<file path="config.mk">
export PLATFORM = asap7
export DESIGN_NAME = sdram_port_arbiter
export DESIGN_NICKNAME = d
export VERILOG_FILES = /design/src/rtl/sdram_port_arbiter.sv
export SDC_FILE = /design/constraint.sdc
export NUM_CORES = 1
export LEC_CHECK = 0
export BUFFER_PORTS_ARGS = -buffer_cell BUFx3_ASAP7_75t_R
export CAP_MARGIN = 20
export CORE_ASPECT_RATIO = 0.5
export CORE_MARGIN = 0.75
export CORE_UTILIZATION = 50
export CORNER = BC
export CTS_BUF_LIST = BUFx2_ASAP7_75t_R BUFx4_ASAP7_75t_R BUFx8_ASAP7_75t_R
export CTS_CLUSTER_DIAMETER = 25
export DETAILED_ROUTE_END_ITERATION = 7
export PLACE_DENSITY = 0.84
export RECOVER_POWER = 100
export SETUP_SLACK_MARGIN = 5.0
export SLEW_MARGIN = 40
export SYNTH_ARGS = -nofsm -noshare
export SYNTH_HDL_FRONTEND = slang
export SYNTH_SLANG_ARGS = --single-unit
</file>
<file path="constraint.sdc">
# times in ps, capacitances in fF
create_clock -name CLK -period 375 [get_ports CLK]
set_input_delay 0 -clock CLK [delete_from_list [all_inputs] [get_ports CLK]]
set_output_delay 0 -clock CLK [all_outputs]
set_load 1 [all_outputs]
</file>
<file path="src/rtl/sdram_port_arbiter.sv">
// Two-port arbiter/sequencer for the single-port word SDRAM model: port D (load/store) and port F (fetch).
// Optional grant/starvation statistics and memory-response checking are enabled with SDRAM_ARB_STATS_EN.
module sdram_port_arbiter #(
  parameter int unsigned STARVE_MAX = 8,
  parameter logic [31:0] ADDR_LIMIT = 32'h0004_0000
) (
  input  logic        CLK,
  input  logic        RST,
  input  logic        d_valid,
  output logic        d_ready,
  input  logic [31:0] d_addr,
  input  logic [31:0] d_wd,
  input  logic        d_we,
  input  logic [4:0]  d_rd,
  output logic        d_resp_valid,
  output logic [31:0] d_resp_data,
  output logic [4:0]  d_resp_rd,
  output logic        d_resp_we,
  output logic        d_resp_err,
  input  logic        f_valid,
  output logic        f_ready,
  input  logic [31:0] f_addr,
  output logic        f_resp_valid,
  output logic [31:0] f_resp_data,
  output logic        f_resp_err,
  output logic [31:0] mem_addr,
  output logic [31:0] mem_wd,
  output logic        mem_we,
  output logic [4:0]  mem_rd,
  output logic        mem_valid,
  input  logic [31:0] mem_loaded,
  input  logic        mem_valid_out,
  input  logic [4:0]  mem_rd_out,
  output logic [31:0] stat_d_grants,
  output logic [31:0] stat_f_grants,
  output logic [31:0] stat_f_starve
);

  localparam int WW = $clog2(STARVE_MAX + 1);

  typedef enum logic [1:0] {IDLE, ISSUE, RESP} state_t;

  state_t        state;
  logic [WW-1:0] f_wait;
  logic          iss_f;
  logic          iss_we;
  logic          iss_err;
  logic [4:0]    iss_rd;

  logic          window;
  logic          f_prio;
  logic          d_acc;
  logic          f_acc;
  logic          d_oor;
  logic          f_oor;
  logic [31:0]   cap_data;

  // Ready is gated by reset so every output reads 0 while reset is held.
  assign window   = (state != ISSUE) && !RST;
  assign f_prio   = (f_wait >= WW'(STARVE_MAX));
  assign d_ready  = window && d_valid && !(f_valid && f_prio);
  assign f_ready  = window && f_valid && (!d_valid || f_prio);
  assign d_acc    = d_valid && d_ready;
  assign f_acc    = f_valid && f_ready;
  assign d_oor    = (d_addr >= ADDR_LIMIT);
  assign f_oor    = (f_addr >= ADDR_LIMIT);
  assign cap_data = (iss_err || iss_we) ? 32'd0 : mem_loaded;

  always_ff @(posedge CLK or posedge RST) begin
    if (RST) begin
      state        <= IDLE;
      f_wait       <= '0;
      iss_f        <= 1'b0;
      iss_we       <= 1'b0;
      iss_err      <= 1'b0;
      iss_rd       <= 5'd0;
      mem_addr     <= 32'd0;
      mem_wd       <= 32'd0;
      mem_we       <= 1'b0;
      mem_rd       <= 5'd0;
      mem_valid    <= 1'b0;
      d_resp_valid <= 1'b0;
      d_resp_data  <= 32'd0;
      d_resp_rd    <= 5'd0;
      d_resp_we    <= 1'b0;
      d_resp_err   <= 1'b0;
      f_resp_valid <= 1'b0;
      f_resp_data  <= 32'd0;
      f_resp_err   <= 1'b0;
    end else begin
      if (!f_valid || f_acc) begin
        f_wait <= '0;
      end else if (f_wait != WW'(STARVE_MAX)) begin
        f_wait <= f_wait + WW'(1);
      end

      case (state)
        IDLE, RESP: begin
          d_resp_valid <= 1'b0;
          f_resp_valid <= 1'b0;
          if (d_acc) begin
            state     <= ISSUE;
            iss_f     <= 1'b0;
            iss_we    <= d_we;
            iss_rd    <= d_rd;
            iss_err   <= d_oor;
            mem_addr  <= d_addr;
            mem_wd    <= d_wd;
            mem_we    <= d_we && !d_oor;
            mem_rd    <= d_rd;
            mem_valid <= !d_oor;
          end else if (f_acc) begin
            state     <= ISSUE;
            iss_f     <= 1'b1;
            iss_we    <= 1'b0;
            iss_rd    <= 5'd0;
            iss_err   <= f_oor;
            mem_addr  <= f_addr;
            mem_wd    <= 32'd0;
            mem_we    <= 1'b0;
            mem_rd    <= 5'd0;
            mem_valid <= !f_oor;
          end else begin
            state <= IDLE;
          end
        end

        ISSUE: begin
          state     <= RESP;
          mem_addr  <= 32'd0;
          mem_wd    <= 32'd0;
          mem_we    <= 1'b0;
          mem_rd    <= 5'd0;
          mem_valid <= 1'b0;
          if (iss_f) begin
            f_resp_valid <= 1'b1;
            f_resp_data  <= cap_data;
            f_resp_err   <= iss_err;
          end else begin
            d_resp_valid <= 1'b1;
            d_resp_data  <= cap_data;
            d_resp_rd    <= iss_rd;
            d_resp_we    <= iss_we;
            d_resp_err   <= iss_err;
          end
        end

        default: state <= IDLE;
      endcase
    end
  end

`ifdef SDRAM_ARB_STATS_EN
  logic starve_win;

  // An override win is an F grant that only happened because F had waited too long.
  assign starve_win = f_acc && d_valid && f_prio;

  always_ff @(posedge CLK or posedge RST) begin
    if (RST) begin
      stat_d_grants <= 32'd0;
      stat_f_grants <= 32'd0;
      stat_f_starve <= 32'd0;
    end else begin
      if (d_acc && stat_d_grants != 32'hFFFF_FFFF) stat_d_grants <= stat_d_grants + 32'd1;
      if (f_acc && stat_f_grants != 32'hFFFF_FFFF) stat_f_grants <= stat_f_grants + 32'd1;
      if (starve_win && stat_f_starve != 32'hFFFF_FFFF) stat_f_starve <= stat_f_starve + 32'd1;
    end
  end

  mem_resp_check: assert property (@(posedge CLK) disable iff (RST)
    (state == ISSUE && !iss_err) |-> (mem_valid_out && mem_rd_out == mem_rd));
`else
  logic unused_mem_resp;

  assign stat_d_grants   = 32'd0;
  assign stat_f_grants   = 32'd0;
  assign stat_f_starve   = 32'd0;
  assign unused_mem_resp = &{1'b0, mem_valid_out, mem_rd_out};
`endif

endmodule
</file>
==> impl_results.html, run 1 <==
<table>
<tr><th>Metric</th><th>Value</th></tr>
<tr><th colspan="2">Logic synthesis</th></tr>
<tr><td>Async set-reset flop share out of synthesis</td><td>between 90% and 100%</td></tr>
<tr><td>Xor/xnor share of the synthesized area</td><td>less than 1%</td></tr>
<tr><td>Number of distinct library cell variants in the gate-level netlist after synthesis</td><td>33</td></tr>
<tr><td>Area fraction of the dominant cell type after synthesis</td><td>a little under three fifths</td></tr>
<tr><td>Most area-hungry cell type in the Yosys netlist</td><td>DFFASRHQNx1_ASAP7_75t_R</td></tr>
<tr><td>Average size of a mapped cell</td><td>about 0.14 um2</td></tr>
<tr><td>Ys Warns</td><td>1</td></tr>
<tr><td>Combinational family with the most area after synthesis</td><td>compound AO/OA/AOI/OAI gates</td></tr>
<tr><td>Complex-gate fraction of the synthesized area</td><td>between 10% and 20%</td></tr>
<tr><td>Post-synthesis share of cell area spent on full adders, half adders and majority gates</td><td>0%</td></tr>
<tr><td>Synthesis-stage register bit count</td><td>159</td></tr>
<tr><td>Share of the yosys chip area belonging to registers</td><td>55.1%</td></tr>
<tr><td>Most frequent cell after synthesis</td><td>DFFASRHQNx1_ASAP7_75t_R</td></tr>
<tr><td>Syn Inst Count</td><td>766</td></tr>
<tr><td>Cell area after synthesis</td><td>between 100 and 150 um2</td></tr>
<tr><td>Synth area leaders</td><td>DFFASRHQNx1_ASAP7_75t_R (55%), BUFx2_ASAP7_75t_R (8.5%), AO32x1_ASAP7_75t_R (8.0%)</td></tr>
<tr><td>Top cell types by occurrence after synthesis</td><td>DFFASRHQNx1_ASAP7_75t_R (159), INVx1_ASAP7_75t_R (156), BUFx2_ASAP7_75t_R (128)</td></tr>
<tr><td>Prevailing post-synth register cell</td><td>DFFASRHQNx1_ASAP7_75t_R</td></tr>
<tr><td>Simple-gate area share of the yosys netlist</td><td>a little under 9%</td></tr>
<tr><th colspan="2">Die</th></tr>
<tr><td>Die Outline Area</td><td>268 um2</td></tr>
<tr><td>Initial Utilization</td><td>about half</td></tr>
<tr><td>Die span in x</td><td>approximately 22 um</td></tr>
<tr><td>Floorplan core area</td><td>around 210 um2</td></tr>
<tr><td>Number of standard-cell rows in the floorplan</td><td>38</td></tr>
<tr><td>Top Ports</td><td>between 300 and 400</td></tr>
<tr><td>Die height</td><td>around 12 um</td></tr>
<tr><th colspan="2">Cells and area</th></tr>
<tr><td>Post-route standard cell area excluding fillers</td><td>roughly 180 um2</td></tr>
<tr><td>Fraction of layout cells with a size suffix above 1</td><td>just over 50%</td></tr>
<tr><td>Number of antenna repair diodes</td><td>0</td></tr>
<tr><td>Net total in the final layout</td><td>~1.9k</td></tr>
<tr><td>Layout area overhead</td><td>64.8%</td></tr>
<tr><th colspan="2">Drt</th></tr>
<tr><td>First-iteration detailed-routing DRC count</td><td>between 300 and 400</td></tr>
<tr><td>Iteration count of the initial detailed-routing pass</td><td>4</td></tr>
<tr><td>Number of vias per cell after detailed routing</td><td>6.69</td></tr>
<tr><td>Post-detailed-routing wire length</td><td>slightly above 4000 um</td></tr>
<tr><td>Via count</td><td>between 10k and 15k</td></tr>
<tr><td>Post-route DRC violation count</td><td>0</td></tr>
<tr><td>Detailed-route wire length per cell</td><td>about 2.2 um</td></tr>
<tr><td>Antenna violation net count after detailed routing</td><td>0</td></tr>
<tr><th colspan="2">Timing</th></tr>
<tr><td>Setup-failing EPs final</td><td>0</td></tr>
<tr><td>Timing-limited maximum frequency</td><td>around 3.0 GHz</td></tr>
<tr><td>Setup WS post-layout</td><td>between 30 and 40 ps</td></tr>
<tr><td>Worst-case clock skew</td><td>6.90 ps</td></tr>
<tr><td>Post-route fraction of the period consumed by the critical path</td><td>between 80 and 90%</td></tr>
<tr><td>Final Max Tran Viols</td><td>38</td></tr>
<tr><td>Max transition margin</td><td>-11.6%</td></tr>
<tr><td>Hold Slack</td><td>-14.8 ps</td></tr>
<tr><td>Unrepaired setup endpoints after global routing</td><td>false</td></tr>
<tr><td>Min Tclk post-route</td><td>~340 ps</td></tr>
<tr><td>Actual slew at the worst max-slew pin</td><td>357 ps</td></tr>
<tr><td>Setup TNS</td><td>0 ps</td></tr>
<tr><td>Total count of hold-check failures in the final report</td><td>33</td></tr>
<tr><th colspan="2">Setup path</th></tr>
<tr><td>Cell chain of the critical path</td><td>INVx1, OR3x2, BUFx2, AO22x1, BUFx2, AO32x1, BUFx2, BUFx2, BUFx2</td></tr>
<tr><td>Buf/Inv on CP</td><td>6</td></tr>
<tr><td>Startpoint kind of the worst setup timing path</td><td>register</td></tr>
<tr><td>Crit-path leading delay family</td><td>buffers and inverters</td></tr>
<tr><td>Endpoint of the lowest-slack register-to-register path</td><td>mem_addr[6]</td></tr>
<tr><td>Worst R2R Path Depth</td><td>9</td></tr>
<tr><td>Largest stage delay on the critical path</td><td>~68 ps</td></tr>
<tr><td>Nature of the critical path endpoint</td><td>register</td></tr>
<tr><td>Most prevalent standard cell on the critical path</td><td>BUFx2_ASAP7_75t_R</td></tr>
<tr><td>Launch instance of the worst register-to-register path</td><td>state[0]</td></tr>
<tr><td>Endpoint required time on the critical path</td><td>roughly 420 ps</td></tr>
<tr><td>Slowest cell on crit path</td><td>BUFx2_ASAP7_75t_R</td></tr>
<tr><td>Reg2Reg Setup Slack</td><td>40 ps</td></tr>
<tr><td>Max Fanout on Critical Path</td><td>~80</td></tr>
<tr><td>Category of the critical setup timing path</td><td>register to register</td></tr>
<tr><td>Worst EP arrival</td><td>approximately 380 ps</td></tr>
<tr><th colspan="2">Global route</th></tr>
<tr><td>Wire length of the first global-routing pass</td><td>between 4000 and 5000 um</td></tr>
<tr><td>GRT Resource Usage Total</td><td>14.2%</td></tr>
<tr><td>Grt ovf</td><td>0</td></tr>
<tr><td>Maximum number of pins on one net before global-route repair</td><td>82</td></tr>
<tr><td>Via count of the first global-routing pass</td><td>around 9.8k</td></tr>
<tr><th colspan="2">Placed design</th></tr>
<tr><td>Worst setup slack before clock tree synthesis</td><td>134 ps</td></tr>
<tr><td>Post-placement cell area</td><td>roughly 140 um2</td></tr>
<tr><td>DPL Wire Length</td><td>approximately 1900 um</td></tr>
<tr><td>Weighted congestion at the end of routability-driven global placement</td><td>0.570</td></tr>
<tr><td>Count of buffers from port buffering</td><td>around 280</td></tr>
<tr><th colspan="2">Hold path</th></tr>
<tr><td>Min-delay src</td><td>d_wd[3]</td></tr>
<tr><td>Cell depth of the worst min-delay path</td><td>5</td></tr>
<tr><td>Class of the worst hold path</td><td>input pin to register</td></tr>
<tr><td>End point of the most critical hold path</td><td>mem_wd[3]</td></tr>
<tr><th colspan="2">Clock network</th></tr>
<tr><td>Total number of clock tree sinks</td><td>approximately 160</td></tr>
<tr><td>TritonCTS clock tree</td><td>done</td></tr>
<tr><td>Insertion delay of the later-clocked pin in the worst-skew pair</td><td>between 60 and 70 ps</td></tr>
<tr><td>CTS Root Buffer Type</td><td>BUFx4_ASAP7_75t_R</td></tr>
<tr><td>Number of H-tree levels</td><td>4</td></tr>
<tr><td>Post-CTS setup buffer count</td><td>0</td></tr>
<tr><td>Buffer levels on the longest clock path</td><td>2</td></tr>
<tr><td>Clock slew seen by the registers of the worst setup and hold paths</td><td>approximately 18 ps</td></tr>
<tr><td>Number of clock buffers inserted by TritonCTS</td><td>17</td></tr>
<tr><th colspan="2">Pwr</th></tr>
<tr><td>VDD IR max</td><td>4760 uV</td></tr>
<tr><td>PwrDens</td><td>between 10,000 and 15,000 nW/um2</td></tr>
<tr><td>Leakage power</td><td>between 80 and 90 nW</td></tr>
<tr><th colspan="2">Run status</th></tr>
<tr><td>Violations in the final reports</td><td>hold timing, slew limit</td></tr>
<tr><td>Result of the run</td><td>complete, but fails checks</td></tr>
<tr><th colspan="2">Job</th></tr>
<tr><td>Number of violations of the max-capacitance limit</td><td>0</td></tr>
</table>
worst max path at each step:
stage                         from  slack [ps]  cells after the start               to
final                     state[0]          40                      9      mem_addr[6]
after global routing      state[0]          40                      9      mem_addr[6]
after CTS                 state[0]         116                      7  d_resp_data[16]
after detailed placement  state[0]         134                      5      mem_addr[3]
after global placement    state[0]         136                      5      mem_addr[7]
after floorplan                RST          75                      5      mem_addr[0]
metrics by stage:
step / util, % / std cells / hold WS, ps / power, mW
after detailed placement: 63.9 / 1240 / 13.1 / 1.20
after CTS: 74.7 / 1529 / -40.5 / 1.77
after global placement: 63.9 / 1240 / 12.8 / 1.19
after global routing: 84.1 / 1839 / -16.5 / 1.92
after floorplan: - / 1019 / 1.97 / 0.986
final: 84.1 / 1839 / -14.8 / 1.88
per-layer routing:
| layer | track usage (%) | wire length (um) | up-vias |
|---|---|---|---|
| M1 | - | - | 4188 |
| M2 | 28.1 | 1090 | 6222 |
| M3 | 30.9 | 2140 | 1578 |
| M4 | 5.63 | 636 | 312 |
| M5 | 5.14 | 247 | 2 |
| M6 | 0 | 0 | 0 |
| M7 | 0 | 0 | - |
tightest hold or removal path: stages:
cell	delay [ps]
BUFx2_ASAP7_75t_R	11
BUFx3_ASAP7_75t_R	12
BUFx2_ASAP7_75t_R	12
AO32x1_ASAP7_75t_R	13
BUFx2_ASAP7_75t_R	13
cells by family after synthesis:
| kind of cell | Yosys count |
|---|---|
| AND/OR/NAND/NOR | 108 |
| buffers and inverters | 304 |
| flip-flops | 159 |
| XOR/XNOR | 2 |
| AO/OA/AOI/OAI | 191 |
| other | 2 |
cell type report:
type,count,area (um2)
Sequential cell,159,60.3
Inverter,160,7.03
Tap cell,76,2.22
Multi-Input combinational cell,301,30.8
Fill cell,829,34.0
Timing Repair Buffer,856,64.5
Tie cell,255,11.2
Clock buffer,19,3.25
Clock inverter,13,1.08
power breakdown:
part           switching, mW  total [mW]  internal, mW
Clock                  0.263       0.507         0.243
Sequential            0.0446       0.660         0.616
Combinational          0.333       0.713         0.380
sequential cells by signal, indices dropped and copies added (netlist names):
signal,cells
iss_f,1
d_resp_valid,1
d_resp_err,1
iss_we,1
f_wait,4
state,2
d_resp_we,1
d_resp_rd,5
mem_addr,32
mem_rd,5
mem_we,1
f_resp_valid,1
d_resp_data,32
f_resp_err,1
f_resp_data,32
iss_rd,5
iss_err,1
mem_wd,32
mem_valid,1
what timing repair did:
item | CTS | global route
hold endpoints to repair | 184 | 134
resized for setup | 0 | 0
hold buffers | 257 | 308
placed cells by master (no fill, tap or decap), types with 3 or more instances in the layout:
master                   synthesis  final
AO22x1_ASAP7_75t_R              32     32
AO32x1_ASAP7_75t_R              75     75
BUFx2_ASAP7_75t_R              128    717
DFFASRHQNx1_ASAP7_75t_R        159    159
INVx4_ASAP7_75t_R                1      5
AOI21x1_ASAP7_75t_R              3      3
INVx3_ASAP7_75t_R                2      4
AO21x1_ASAP7_75t_R              66     66
OR4x1_ASAP7_75t_R                9      9
OA21x2_ASAP7_75t_R              10     10
TIEHIx1_ASAP7_75t_R              1    159
NAND2x1_ASAP7_75t_R             13     13
INVx1_ASAP7_75t_R              156    159
TIELOx1_ASAP7_75t_R              1     96
BUFx8_ASAP7_75t_R                0     18
AND2x2_ASAP7_75t_R               7      7
INVx5_ASAP7_75t_R                0      3
BUFx3_ASAP7_75t_R                8    137
AND3x1_ASAP7_75t_R              70     70
No activity file was read; power rests on OpenSTA's default activity.
==> run 2: changes to the inputs <==
GPL_TIMING_DRIVEN = 0   (was default)
==> run 2 against run 1 <==
Against the previous run: the flow finishes with violations (hold timing); global-route usage increased by 1.5 points; sequential cell count unchanged; maximum frequency rose by 21%; via count rose by 12%; sequential share of layout area decreased by 2.5 points; largest cell class unchanged.
==> impl_results.html, run 2 (synthesized netlist as in run 1, its figures left out) <==
<table>
<tr><th>Metric</th><th>Value</th></tr>
<tr><th colspan="2">Cells and area</th></tr>
<tr><td>Layout area overhead</td><td>78.0%</td></tr>
<tr><td>Final Core Density</td><td>between 90% and 100%</td></tr>
<tr><td>Number of antenna repair diodes</td><td>0</td></tr>
<tr><td>Most common cell after layout, fill and taps aside</td><td>BUFx2_ASAP7_75t_R</td></tr>
<tr><td>Fraction of layout cells with a size suffix above 1</td><td>about 57%</td></tr>
<tr><td>Net total in the final layout</td><td>approximately 2.1k</td></tr>
<tr><td>Fill cell count</td><td>700</td></tr>
<tr><td>Post-route standard cell area excluding fillers</td><td>195 um2</td></tr>
<tr><td>Commonest cells after routing, fill and taps aside</td><td>BUFx2_ASAP7_75t_R (920), DFFASRHQNx1_ASAP7_75t_R (159), TIEHIx1_ASAP7_75t_R (159), INVx1_ASAP7_75t_R (158), BUFx3_ASAP7_75t_R (138)</td></tr>
<tr><th colspan="2">Drt</th></tr>
<tr><td>Post-route DRC violation count</td><td>0</td></tr>
<tr><td>Iteration count of the initial detailed-routing pass</td><td>5</td></tr>
<tr><td>Detailed-route wire length per cell</td><td>2.35 um</td></tr>
<tr><td>Via count</td><td>roughly 14k</td></tr>
<tr><td>Number of vias per cell after detailed routing</td><td>approximately 6.8</td></tr>
<tr><td>Antenna violation net count after detailed routing</td><td>0</td></tr>
<tr><td>Post-detailed-routing wire length</td><td>~4800 um</td></tr>
<tr><td>First-iteration detailed-routing DRC count</td><td>roughly 340</td></tr>
<tr><th colspan="2">Clock network</th></tr>
<tr><td>Total number of clock tree sinks</td><td>around 160</td></tr>
<tr><td>Number of hold buffers added after cts</td><td>286</td></tr>
<tr><td>Insertion delay of the later-clocked pin in the worst-skew pair</td><td>about 60 ps</td></tr>
<tr><td>Number of clock buffers inserted by TritonCTS</td><td>17</td></tr>
<tr><td>Number of instances resized during post-cts repair</td><td>0</td></tr>
<tr><td>CTS Root Buffer Type</td><td>BUFx4_ASAP7_75t_R</td></tr>
<tr><td>TritonCTS clock tree</td><td>done</td></tr>
<tr><td>Buffer levels on the longest clock path</td><td>2</td></tr>
<tr><td>Clock slew seen by the registers of the worst setup and hold paths</td><td>approximately 15 ps</td></tr>
<tr><td>Number of H-tree levels</td><td>4</td></tr>
<tr><td>Post-CTS setup buffer count</td><td>0</td></tr>
<tr><th colspan="2">Placed design</th></tr>
<tr><td>DPL Wire Length</td><td>2220 um</td></tr>
<tr><td>Post-placement cell area</td><td>148 um2</td></tr>
<tr><td>Weighted congestion at the end of routability-driven global placement</td><td>~0.58</td></tr>
<tr><td>Count of buffers from port buffering</td><td>~280</td></tr>
<tr><th colspan="2">Timing</th></tr>
<tr><td>Post-route fraction of the period consumed by the critical path</td><td>between 70 and 80%</td></tr>
<tr><td>Setup-failing EPs final</td><td>0</td></tr>
<tr><td>Final Max Tran Viols</td><td>0</td></tr>
<tr><td>Hold Slack</td><td>-11.8 ps</td></tr>
<tr><td>Worst-case clock skew</td><td>around 4.2 ps</td></tr>
<tr><td>Timing-limited maximum frequency</td><td>around 3.6 GHz</td></tr>
<tr><td>Actual slew at the worst max-slew pin</td><td>around 230 ps</td></tr>
<tr><td>Setup TNS</td><td>0 ps</td></tr>
<tr><td>Unrepaired setup endpoints after global routing</td><td>false</td></tr>
<tr><td>Total count of hold-check failures in the final report</td><td>9</td></tr>
<tr><td>Max transition margin</td><td>between 20 and 30%</td></tr>
<tr><td>Min Tclk post-route</td><td>approximately 280 ps</td></tr>
<tr><th colspan="2">Setup path</th></tr>
<tr><td>Nature of the critical path endpoint</td><td>register</td></tr>
<tr><td>Reg2Reg Setup Slack</td><td>98 ps</td></tr>
<tr><td>Startpoint kind of the worst setup timing path</td><td>register</td></tr>
<tr><td>Endpoint required time on the critical path</td><td>roughly 420 ps</td></tr>
<tr><td>Category of the critical setup timing path</td><td>register to register</td></tr>
<tr><td>Worst EP arrival</td><td>about 320 ps</td></tr>
<tr><td>Max Fanout on Critical Path</td><td>10</td></tr>
<tr><th colspan="2">Pwr</th></tr>
<tr><td>PwrDens</td><td>between 10,000 and 15,000 nW/um2</td></tr>
<tr><td>Cell Int Power</td><td>1.28 mW</td></tr>
<tr><td>Relative contribution of the clock network to total power</td><td>between 20% and 30%</td></tr>
<tr><td>VDD IR max</td><td>a little under 5000 uV</td></tr>
<tr><td>Leakage power</td><td>~99 nW</td></tr>
<tr><td>Fraction of power spent switching nets</td><td>34.2%</td></tr>
<tr><td>Flop pwr share</td><td>between 30 and 40%</td></tr>
<tr><td>Post-route total power</td><td>~2 mW</td></tr>
<tr><td>Gate power share</td><td>~40%</td></tr>
<tr><td>Switching Power</td><td>0.666 mW</td></tr>
<tr><th colspan="2">Global route</th></tr>
<tr><td>GRT Resource Usage Total</td><td>15.7%</td></tr>
<tr><td>Maximum number of pins on one net before global-route repair</td><td>70</td></tr>
<tr><td>Wire length of the first global-routing pass</td><td>5320 um</td></tr>
<tr><td>Via count of the first global-routing pass</td><td>10.7k</td></tr>
<tr><td>Grt ovf</td><td>0</td></tr>
<tr><th colspan="2">Run status</th></tr>
<tr><td>Result of the run</td><td>complete, but fails checks</td></tr>
<tr><td>Violations in the final reports</td><td>hold timing</td></tr>
<tr><th colspan="2">Die</th></tr>
<tr><td>Top Ports</td><td>387</td></tr>
<tr><td>Number of standard-cell rows in the floorplan</td><td>38</td></tr>
<tr><td>Floorplan core area</td><td>214 um2</td></tr>
<tr><td>Die span in x</td><td>between 20 and 25 um</td></tr>
<tr><td>Die height</td><td>approximately 12 um</td></tr>
<tr><td>Initial Utilization</td><td>~50%</td></tr>
<tr><td>Die Outline Area</td><td>between 200 and 300 um2</td></tr>
<tr><th colspan="2">Job</th></tr>
<tr><td>Number of violations of the max-capacitance limit</td><td>0</td></tr>
<tr><th colspan="2">Hold path</th></tr>
<tr><td>Class of the worst hold path</td><td>input pin to register</td></tr>
</table>
## run 2: stage by stage
| step | std cells | setup slack, ps |
|---|---|---|
| floorplan | 1019 | 74.5 |
| global placement | 1379 | 8.20 |
| detailed placement | 1381 | 181 |
| CTS | 1699 | 154 |
| global route | 2040 | 95.6 |
| finish | 2040 | 98.2 |
## run 2: worst paths after layout
kind                                startpoint              end  cells past startpoint
worst max register to register        state[0]      mem_addr[5]                      8
worst max-delay path                  state[0]      mem_addr[5]                      8
max in group asynchronous                  RST       mem_wd[13]                      8
worst min-delay path            mem_loaded[18]  f_resp_data[18]                      5
worst min register to register           iss_f            iss_f                      1
min in group asynchronous                  RST     mem_addr[27]                      7
## run 2: worst max-delay path, cell delays in order, from the launching register on
cell and delay [ps]:
DFFASRHQNx1_ASAP7_75t_R 53, INVx1_ASAP7_75t_R 32, OR3x1_ASAP7_75t_R 48, NAND2x1_ASAP7_75t_R 34, BUFx2_ASAP7_75t_R 31, AO32x1_ASAP7_75t_R 21, BUFx2_ASAP7_75t_R 14, BUFx2_ASAP7_75t_R 12
BUFx2_ASAP7_75t_R 13
## run 2: cell type report
cell class                      instances  area, um2  share of cell area, %
Clock buffer                           22       3.47                   1.78
Timing Repair Buffer                  913       68.5                   35.2
Inverter                              160       7.06                   3.62
Tie cell                              255       11.2                   5.72
Multi-Input combinational cell        301       30.7                   15.8
Clock inverter                         10      0.758                  0.389
Tap cell                               76       2.22                   1.14
Buffer                                144       10.7                   5.48
Sequential cell                       159       60.3                   30.9
## run 2: power groups by stage
stage / clock network, mW / registers, mW / logic, mW
2_1_floorplan: 0 / 0.663 / 0.323
3_3_place_gp: 0 / 0.667 / 0.567
3_5_place_dp: 0 / 0.666 / 0.575
4_1_cts: 0.489 / 0.655 / 0.669
5_1_grt: 0.518 / 0.668 / 0.803
6_report: 0.505 / 0.665 / 0.781
## run 2: layer usage
layer  wire (um)  vias up  GRT usage (%)  share of wire [%]
M5           342        5           4.90                7.1
M4           799      386           5.86                 17
M7             0        -              0                  0
M6             6        2              0               0.12
M2          1200     6854           31.3                 25
M3          2460     1987           35.0                 51
M1             -     4590              -                  -
==> run 3: changes to the inputs <==
ABC_AREA = 1   (was default)
CORE_UTILIZATION = 51   (was 50)
PLACE_DENSITY = 0.83   (was 0.84)
clock period = 270 ps   (was 375 ps; I/O delays follow)
==> run 3 against run 2 <==
Against the previous run: the flow now finishes without violations; combinational power is 90% higher; clock-buffer cell count is 1 lower; via count shrank 8.4%; first-iteration DRC count decreased by 20%; critical endpoint is now d_ready.
==> impl_results.html, run 3 <==
<table>
<tr><th>Metric</th><th>Value</th></tr>
<tr><th colspan="2">Run status</th></tr>
<tr><td>Result of the run</td><td>completed</td></tr>
<tr><th colspan="2">Die</th></tr>
<tr><td>Floorplan core area</td><td>roughly 240 um2</td></tr>
<tr><td>Die height</td><td>12.6 um</td></tr>
<tr><td>Number of standard-cell rows in the floorplan</td><td>40</td></tr>
<tr><td>Die Outline Area</td><td>between 200 and 300 um2</td></tr>
<tr><td>Die span in x</td><td>around 24 um</td></tr>
<tr><td>Top Ports</td><td>~390</td></tr>
<tr><td>Initial Utilization</td><td>52.6%</td></tr>
<tr><th colspan="2">Hold path</th></tr>
<tr><td>Class of the worst hold path</td><td>input pin to register</td></tr>
<tr><th colspan="2">Logic synthesis</th></tr>
<tr><td>Average size of a mapped cell</td><td>around 0.13 um2</td></tr>
<tr><td>Synth area leaders</td><td>DFFASRHQNx1_ASAP7_75t_R (48%), BUFx2_ASAP7_75t_R (7.6%), NAND2x1_ASAP7_75t_R (7.1%)</td></tr>
<tr><td>Cell area after synthesis</td><td>between 100 and 150 um2</td></tr>
<tr><td>Synthesis-stage register bit count</td><td>roughly 160</td></tr>
<tr><td>Number of distinct library cell variants in the gate-level netlist after synthesis</td><td>26</td></tr>
<tr><td>Async set-reset flop share out of synthesis</td><td>100%</td></tr>
<tr><td>Ys Warns</td><td>1</td></tr>
<tr><td>Share of the yosys chip area belonging to registers</td><td>47.8%</td></tr>
<tr><td>Most frequent cell after synthesis</td><td>DFFASRHQNx1_ASAP7_75t_R</td></tr>
<tr><td>Syn Inst Count</td><td>between 900 and 1k</td></tr>
<tr><td>Area fraction of the dominant cell type after synthesis</td><td>between 40 and 50%</td></tr>
<tr><td>Top cell types by occurrence after synthesis</td><td>DFFASRHQNx1_ASAP7_75t_R (159), INVx1_ASAP7_75t_R (157), BUFx2_ASAP7_75t_R (131)</td></tr>
<tr><td>Most area-hungry cell type in the Yosys netlist</td><td>DFFASRHQNx1_ASAP7_75t_R</td></tr>
<tr><td>Prevailing post-synth register cell</td><td>DFFASRHQNx1_ASAP7_75t_R</td></tr>
<tr><th colspan="2">Setup path</th></tr>
<tr><td>Startpoint kind of the worst setup timing path</td><td>register</td></tr>
<tr><td>Largest stage delay on the critical path</td><td>51 ps</td></tr>
<tr><td>Endpoint required time on the critical path</td><td>270 ps</td></tr>
<tr><td>Max Fanout on Critical Path</td><td>10</td></tr>
<tr><td>Category of the critical setup timing path</td><td>register to primary output</td></tr>
<tr><td>Most prevalent standard cell on the critical path</td><td>BUFx2_ASAP7_75t_R</td></tr>
<tr><td>Worst EP arrival</td><td>about 250 ps</td></tr>
<tr><td>Nature of the critical path endpoint</td><td>primary output</td></tr>
<tr><td>Slowest cell on crit path</td><td>DFFASRHQNx1_ASAP7_75t_R</td></tr>
<tr><td>Cell chain of the critical path</td><td>INVx1, OAI21x1, NOR2x1, BUFx2, BUFx2</td></tr>
<tr><th colspan="2">Timing</th></tr>
<tr><td>Post-route fraction of the period consumed by the critical path</td><td>about nine tenths</td></tr>
<tr><td>Setup WS post-layout</td><td>approximately 23 ps</td></tr>
<tr><td>Min Tclk post-route</td><td>~250 ps</td></tr>
<tr><td>Worst-case clock skew</td><td>roughly 4.5 ps</td></tr>
<tr><td>Setup-failing EPs final</td><td>0</td></tr>
<tr><td>Timing-limited maximum frequency</td><td>a little over 4 GHz</td></tr>
<tr><td>Unrepaired setup endpoints after global routing</td><td>false</td></tr>
<tr><td>Total count of hold-check failures in the final report</td><td>0</td></tr>
<tr><td>Actual slew at the worst max-slew pin</td><td>roughly 210 ps</td></tr>
<tr><td>Max transition margin</td><td>between 30% and 40%</td></tr>
<tr><td>Final Max Tran Viols</td><td>0</td></tr>
<tr><th colspan="2">Global route</th></tr>
<tr><td>Grt ovf</td><td>0</td></tr>
<tr><td>Maximum number of pins on one net before global-route repair</td><td>61</td></tr>
<tr><td>Wire length of the first global-routing pass</td><td>~5700 um</td></tr>
<tr><td>Via count of the first global-routing pass</td><td>roughly 12k</td></tr>
<tr><td>GRT Resource Usage Total</td><td>between 10% and 20%</td></tr>
<tr><th colspan="2">Clock network</th></tr>
<tr><td>TritonCTS clock tree</td><td>done</td></tr>
<tr><td>Number of instances resized during post-cts repair</td><td>0</td></tr>
<tr><td>Clock slew seen by the registers of the worst setup and hold paths</td><td>~14 ps</td></tr>
<tr><td>Insertion delay of the later-clocked pin in the worst-skew pair</td><td>around 50 ps</td></tr>
<tr><td>Number of hold buffers added after cts</td><td>approximately 320</td></tr>
<tr><td>CTS Root Buffer Type</td><td>BUFx8_ASAP7_75t_R</td></tr>
<tr><td>Number of clock buffers inserted by TritonCTS</td><td>17</td></tr>
<tr><td>Total number of clock tree sinks</td><td>159</td></tr>
<tr><td>Number of H-tree levels</td><td>4</td></tr>
<tr><td>Buffer levels on the longest clock path</td><td>2</td></tr>
<tr><td>Post-CTS setup buffer count</td><td>0</td></tr>
<tr><th colspan="2">Cells and area</th></tr>
<tr><td>Layout area overhead</td><td>56.3%</td></tr>
<tr><td>Net total in the final layout</td><td>2,076</td></tr>
<tr><td>Fraction of layout cells with a size suffix above 1</td><td>between 40% and 50%</td></tr>
<tr><td>Most common cell after layout, fill and taps aside</td><td>BUFx2_ASAP7_75t_R</td></tr>
<tr><td>Commonest cells after routing, fill and taps aside</td><td>BUFx2_ASAP7_75t_R (709), INVx1_ASAP7_75t_R (162), DFFASRHQNx1_ASAP7_75t_R (159), TIEHIx1_ASAP7_75t_R (159), BUFx3_ASAP7_75t_R (141)</td></tr>
<tr><td>Number of antenna repair diodes</td><td>0</td></tr>
<tr><th colspan="2">Drt</th></tr>
<tr><td>Antenna violation net count after detailed routing</td><td>0</td></tr>
<tr><td>Via count</td><td>around 13k</td></tr>
<tr><td>Detailed-route wire length per cell</td><td>between 1.5 and 2 um</td></tr>
<tr><td>Post-detailed-routing wire length</td><td>around 4000 um</td></tr>
<tr><td>First-iteration detailed-routing DRC count</td><td>approximately 270</td></tr>
<tr><td>Number of vias per cell after detailed routing</td><td>6.26</td></tr>
<tr><td>Iteration count of the initial detailed-routing pass</td><td>4</td></tr>
<tr><td>Post-route DRC violation count</td><td>0</td></tr>
<tr><th colspan="2">Pwr</th></tr>
<tr><td>Post-route total power</td><td>roughly 3.3 mW</td></tr>
<tr><td>PwrDens</td><td>16,600 nW/um2</td></tr>
<tr><td>VDD IR max</td><td>~8500 uV</td></tr>
<tr><td>Leakage power</td><td>105 nW</td></tr>
<tr><th colspan="2">Placed design</th></tr>
<tr><td>DPL Wire Length</td><td>2420 um</td></tr>
<tr><td>Count of buffers from port buffering</td><td>283</td></tr>
<tr><td>Weighted congestion at the end of routability-driven global placement</td><td>roughly 0.6</td></tr>
<tr><td>Worst setup slack before clock tree synthesis</td><td>a little under 50 ps</td></tr>
<tr><th colspan="2">Job</th></tr>
<tr><td>Number of violations of the max-capacitance limit</td><td>0</td></tr>
</table>
-- run 3: cell types whose count changed after synthesis, moves of 19 or more --
cell                 previous run  this run
AO21x1_ASAP7_75t_R             66        85
AO32x1_ASAP7_75t_R             75         0
NAND2x1_ASAP7_75t_R            13       103
OAI21x1_ASAP7_75t_R             2        71
AOI21x1_ASAP7_75t_R             3        40
AO22x1_ASAP7_75t_R             32         1
NOR2x1_ASAP7_75t_R              1        29
OA21x2_ASAP7_75t_R             10        33
AND2x2_ASAP7_75t_R              7        34
-- run 3: critical path: cells and delay by family (launching register included) --
kind	cells	cell delay, ps
DFF	1	51
AOI/OAI and AO/OA	1	22
buffers and inverters	3	88
and+or+nand+nor	1	33
-- run 3: path summary, 6_finish.rpt --
kind	depth (start not counted)	slack, ps	start	endpoint
max	5	23	state[1]	d_ready
min	6	2	d_we	iss_we
max reg2reg	9	24	state[1]	mem_wd[13]
min reg2reg	1	44	iss_we	iss_we
max in group asynchronous	6	166	RST	f_resp_data[22]
min in group asynchronous	6	16	RST	f_wait[2]
-- run 3: kinds of logic after synthesis --
logic type,share of synthesized area [%]
AO/OA/AOI/OAI,19.0
other,0.0693
buffers and inverters,15.6
XOR/XNOR,0.127
AND/OR/NAND/NOR,17.4
flip-flops,47.8
-- run 3: metrics by stage --
step	instances	hold slack (ps)	TNS (ps)	cell area, um2	utilization [%]
floorplan	1207	3.47	0	137	-
global placement	1570	15.1	-1034	164	68.6
detailed placement	1572	14.4	0	165	68.8
CTS	1924	-29.5	0	193	80.3
global route	2024	-0.729	0	197	82.3
finish	2024	1.62	0	197	82.3
-- run 3: layout make-up --
type / count / area [um2]
sequential: 159 / 60.3
timing repair buffer: 706 / 53.7
multi-input combinational: 480 / 46.1
fill: 985 / 42.5
buffer: 150 / 12.4
tie: 255 / 11.2
inverter: 163 / 7.16
clock buffer: 21 / 3.37
tap: 80 / 2.33
clock inverter: 10 / 0.787
-- run 3: routing by layer --
metal | track usage (%) | up-vias | wire (um)
M4 | 5.63 | 298 | 535
M7 | 0 | - | 0
M2 | 28.5 | 6510 | 1090
M6 | 0 | 0 | 0
M5 | 6.18 | 0 | 218
M3 | 33.0 | 1283 | 2150
M1 | - | 4576 | -
-- run 3: power breakdown --
group / switching (mW) / internal, mW
logic: 0.756 / 0.728
registers: 0.0882 / 1.03
clock network: 0.339 / 0.334
